$ cat config.mk
export PLATFORM = asap7
export DESIGN_NAME = alu_result_fifo
export DESIGN_NICKNAME = d
export VERILOG_FILES = /design/src/rtl/alu_result_fifo.sv
export SDC_FILE = /design/constraint.sdc
export NUM_CORES = 1
export LEC_CHECK = 0
export BUFFER_PORTS_ARGS = -buffer_cell BUFx2_ASAP7_75t_R
export CORE_MARGIN = 1
export CORE_UTILIZATION = 53
export CORNER = WC
export DETAILED_ROUTE_END_ITERATION = 16
export HOLD_SLACK_MARGIN = 8.0
export PLACE_DENSITY = 0.85
export SETUP_SLACK_MARGIN = 20.0
export SLEW_MARGIN = 15
export SYNTH_ARGS = -nofsm -noshare
export SYNTH_HDL_FRONTEND = slang
export SYNTH_SLANG_ARGS = --single-unit
$ cat constraint.sdc
# times in ps, capacitances in fF
create_clock -name clk -period 430 [get_ports clk]
set_input_delay 86 -clock clk [delete_from_list [all_inputs] [get_ports clk]]
set_output_delay 86 -clock clk [all_outputs]
set_load 5 [all_outputs]
$ cat src/rtl/alu_result_fifo.sv
// Result capture FIFO behind the 8-bit ALU: stores {zero, sign, ov, cout, z}.
// Define ALU_STICKY_FLAGS_EN to add sticky overflow/carry status.
module alu_result_fifo #(
    parameter int WIDTH = 8,
    parameter int DEPTH = 4,
    parameter int CNT_W = $clog2(DEPTH) + 1
) (
    input  logic             clk,
    input  logic             rst,
    input  logic             in_valid,
    output logic             in_ready,
    input  logic [WIDTH-1:0] in_z,
    input  logic             in_ov,
    input  logic             in_sign,
    input  logic             in_cout,
    output logic             out_valid,
    input  logic             out_ready,
    output logic [WIDTH-1:0] out_data,
    output logic [3:0]       out_flags,
`ifdef ALU_STICKY_FLAGS_EN
    output logic             sticky_ov,
    output logic             sticky_cout,
    input  logic             clr_sticky,
`endif
    output logic [CNT_W-1:0] count
);

    localparam int AW = CNT_W - 1;
    localparam int EW = WIDTH + 4;

    logic [EW-1:0]    mem [DEPTH];
    logic [CNT_W-1:0] wr_ptr;
    logic [CNT_W-1:0] rd_ptr;
    logic [CNT_W-1:0] cnt_q;
    logic             empty;
    logic             full;
    logic             push;
    logic             pop;
    logic             zero;
    logic [EW-1:0]    head;

    // Extra wrap bit distinguishes full from empty when indexes match.
    assign empty = (wr_ptr == rd_ptr);
    assign full  = (wr_ptr[AW-1:0] == rd_ptr[AW-1:0]) &&
                   (wr_ptr[AW] != rd_ptr[AW]);

    assign in_ready  = !full;
    assign out_valid = !empty;

    assign push = in_valid && in_ready;
    assign pop  = out_valid && out_ready;
    assign zero = (in_z == '0);

    assign head      = mem[rd_ptr[AW-1:0]];
    assign out_data  = head[WIDTH-1:0];
    assign out_flags = head[EW-1:WIDTH];
    assign count     = cnt_q;

    always_ff @(posedge clk) begin
        if (push && !rst) begin
            mem[wr_ptr[AW-1:0]] <= {zero, in_sign, in_ov, in_cout, in_z};
        end
    end

    always_ff @(posedge clk) begin
        if (rst) begin
            wr_ptr <= '0;
            rd_ptr <= '0;
            cnt_q  <= '0;
        end else begin
            if (push) wr_ptr <= wr_ptr + CNT_W'(1);
            if (pop)  rd_ptr <= rd_ptr + CNT_W'(1);
            unique case (1'b1)
                push && !pop: cnt_q <= cnt_q + CNT_W'(1);
                pop && !push: cnt_q <= cnt_q - CNT_W'(1);
                default:      cnt_q <= cnt_q;
            endcase
        end
    end

`ifdef ALU_STICKY_FLAGS_EN
    // Clear wins over a same-cycle accumulate.
    always_ff @(posedge clk) begin
        if (rst || clr_sticky) begin
            sticky_ov   <= 1'b0;
            sticky_cout <= 1'b0;
        end else if (push) begin
            sticky_ov   <= sticky_ov | in_ov;
            sticky_cout <= sticky_cout | in_cout;
        end
    end
`endif

endmodule

==> impl_results.md <==
- # DRC: 0
- ANT nets after route: 0
- CP max stage cell: DFFHQNx2
- Top cells by area, synth: DFFHQNx1 (41%), NOR2x1 (13%), AO21x1 (10%)
- Final hold viol count: 0
- R2r worst-path depth: 9
- Initial detailed-routing violation count: 55
- HPWL Detailed: 495 um
- Worst-path clk slew: 51 ps
- Inserted Diodes: 0
- Clk_skew: 9.11 ps
- Drt wl/cell: 1.76 um
- Min-Delay Path Class: input pin to register
- # IOs: 32
- Post-layout minimum cycle time: 485 ps
- Status: complete, but fails checks
- Number of fill cells: 352
- Drt total wl: 807 um
- First-pass GRT wire length: 1290 um
- Worst-path maximum fanout: 24
- Area share of the largest cell type after synthesis: 41.3%
- Routability congestion estimate: 0.547
- Nets: 406
- Vias in the first global route: 2806
- TritonCTS clock tree: built
- Slew margin rel.: 73.9%
- Power, Total: 546 uW
- DIE AREA: 118 um2
- Final WS setup: -54.7 ps
- Hold Crit Depth: 2
- Design area: 51.5 um2
- Min Hold Slack: 16.5 ps
- Area grow syn2layout: 23.5%
- Synth unique cells: 27
- Via density: 6.41
- Core Area: 76.0 um2
- Seq/Total Area, Yosys: 41.3%
- Dpl ws: -16.2 ps
- Worst EP arrival: 399 ps
- Area leader, netlist: DFFHQNx1
- Critical path class: register to primary output
- Number of I/O port buffers: 31
- Peak VDD IR: 0.00328 V
- Global route overflow: 0
- Cell Rows: 32
- Syn Nets: 340
- Total GRT Usage: 8.35%
- Worst skew pair latency: 95 ps
- Most frequent cells in the layout: DFFHQNx1 (58), NOR2x1 (54), BUFx2 (53)
- PD cells: 10600 mW/mm2
- Synthesized cell area: 41.7 um2
- WL M4: 68 um
- M2 WL: 290 um
- Via Count: 2944
- Htree depth: 3
- Clock sink count: 59
- Top_reg_cell synth: DFFHQNx1
- Clock Tree Root: BUFx2
- WL M3: 422 um
- Violated checks: negative setup slack
- DIE WIDTH: 10.9 um
- Share of post-route cells with drive strength above 1: 40.8%
- Largest stage delay on the critical path: 101 ps
- Die Y: 10.9 um
- RSZ-0062 raised after global routing: yes
- Post-DP Area: 46.2 um2
- Period utilisation layout: 113%
- CP required: 344 ps
- Synth Instances: 324
- Post-synth ARST share: 0%
- CP endpoint kind: primary output
- Initial Util: 54.8%
- Crit path cell chain: BUFx10 > NAND2x1 > OA211x2 > AO21x1 > BUFx2
- First-pass DRT Iterations: 3
- Post-Syn Area per Cell: 0.129 um2
- Count of final max-slew check failures: 0
- Max-Cap Viols: 0
- Register bit total from synthesis: 59
- Commonest non-fill, non-tap cell in the layout: DFFHQNx1
- Static leakage: 663 nW
- Yosys Warn Count: 1
- Worst-margin pin slew: 83.6 ps
- Largest net degree at the start of global routing: 25
- Endpoints failing setup: 17
- Maximum clock insertion buffer count: 2
- Startpoint types: register
- FMAX: 2.06 GHz
- CTS Buf Count: 9
synthesized netlist by cell type (all sizes together), types with 2 or more instances:
cell type / instances
AND3: 2
AND4: 4
OR3: 6
XOR2: 4
BUF: 22
OA211: 14
AND5: 3
INV: 36
XNOR2: 6
DFFHQN: 59
NOR2: 62
AND2: 6
OA21: 2
AO21: 72
OR4: 3
NAND2: 16
flip-flops by register name, summed over array words and instances (netlist names), named ones only:
| name | count |
|---|---|
| count | 3 |
| mem | 48 |
| rd_ptr | 3 |
| wr_ptr | 3 |
final cells by class:
| class | count | area, um2 | share of cell area, % |
|---|---|---|---|
| inverters | 36 | 1.59 | 3.09 |
| repair buffers | 77 | 7.09 | 13.8 |
| clock buffers | 14 | 2.14 | 4.16 |
| well taps | 64 | 1.87 | 3.63 |
| clock inverters | 2 | 0.175 | 0.340 |
| flip-flops and latches | 59 | 17.2 | 33.4 |
| multi-input cells | 207 | 21.4 | 41.6 |
worst paths after layout:
check | start | end | slack [ps]
max | register | out_data[5] | -55
min | rst | register | 16
max reg2reg | wr_ptr[0] | count[2] | -28
min reg2reg | mem[2][5] | mem[2][5] | 101
critical path, delay by kind of cell, from the launching register on:
family | cells | cell delay, ps
AND/OR/NAND/NOR | 1 | 18
AO/OA/AOI/OAI | 2 | 90
buffers and inverters | 2 | 93
flip-flops | 1 | 101
layer usage:
layer	vias to the layer above	track usage (%)	share of wire, %
M7	-	0	0
M4	31	2.07	8.4
M5	0	3.37	3.2
M1	1184	-	-
M6	0	0	0
M3	146	17.1	52
M2	1583	18.0	36
power breakdown:
| part | internal [mW] | switching (mW) | leakage [nW] |
|---|---|---|---|
| sequential | 0.192 | 0.0303 | 179 |
| clock | 0.0776 | 0.0502 | 43.8 |
| combinational | 0.106 | 0.0894 | 440 |
logic make-up after synthesis:
group / share of synthesized area, %
XOR/XNOR: 3.92
flip-flops: 41.3
AO/OA/AOI/OAI: 21.8
AND/OR/NAND/NOR: 23.7
adder cells (fa/ha/maj): 0.490
buffers and inverters: 8.81
metrics by stage:
step	util [%]	std cells	TNS [ps]
2_1_floorplan	-	324	-60.7
3_3_place_gp	60.8	424	-5.73
3_5_place_dp	60.8	424	-16.2
4_1_cts	66.0	454	-732
5_1_grt	67.7	459	-1036
6_report	67.7	459	-732
repair_timing:
item	CTS	global route
gates cloned	5	1
gates resized for setup	29	27
endpoints found under the setup margin	65	67
setup buffers	9	7
pin swaps	13	14
hold buffers	0	0
No activity file was read; power rests on OpenSTA's default activity.
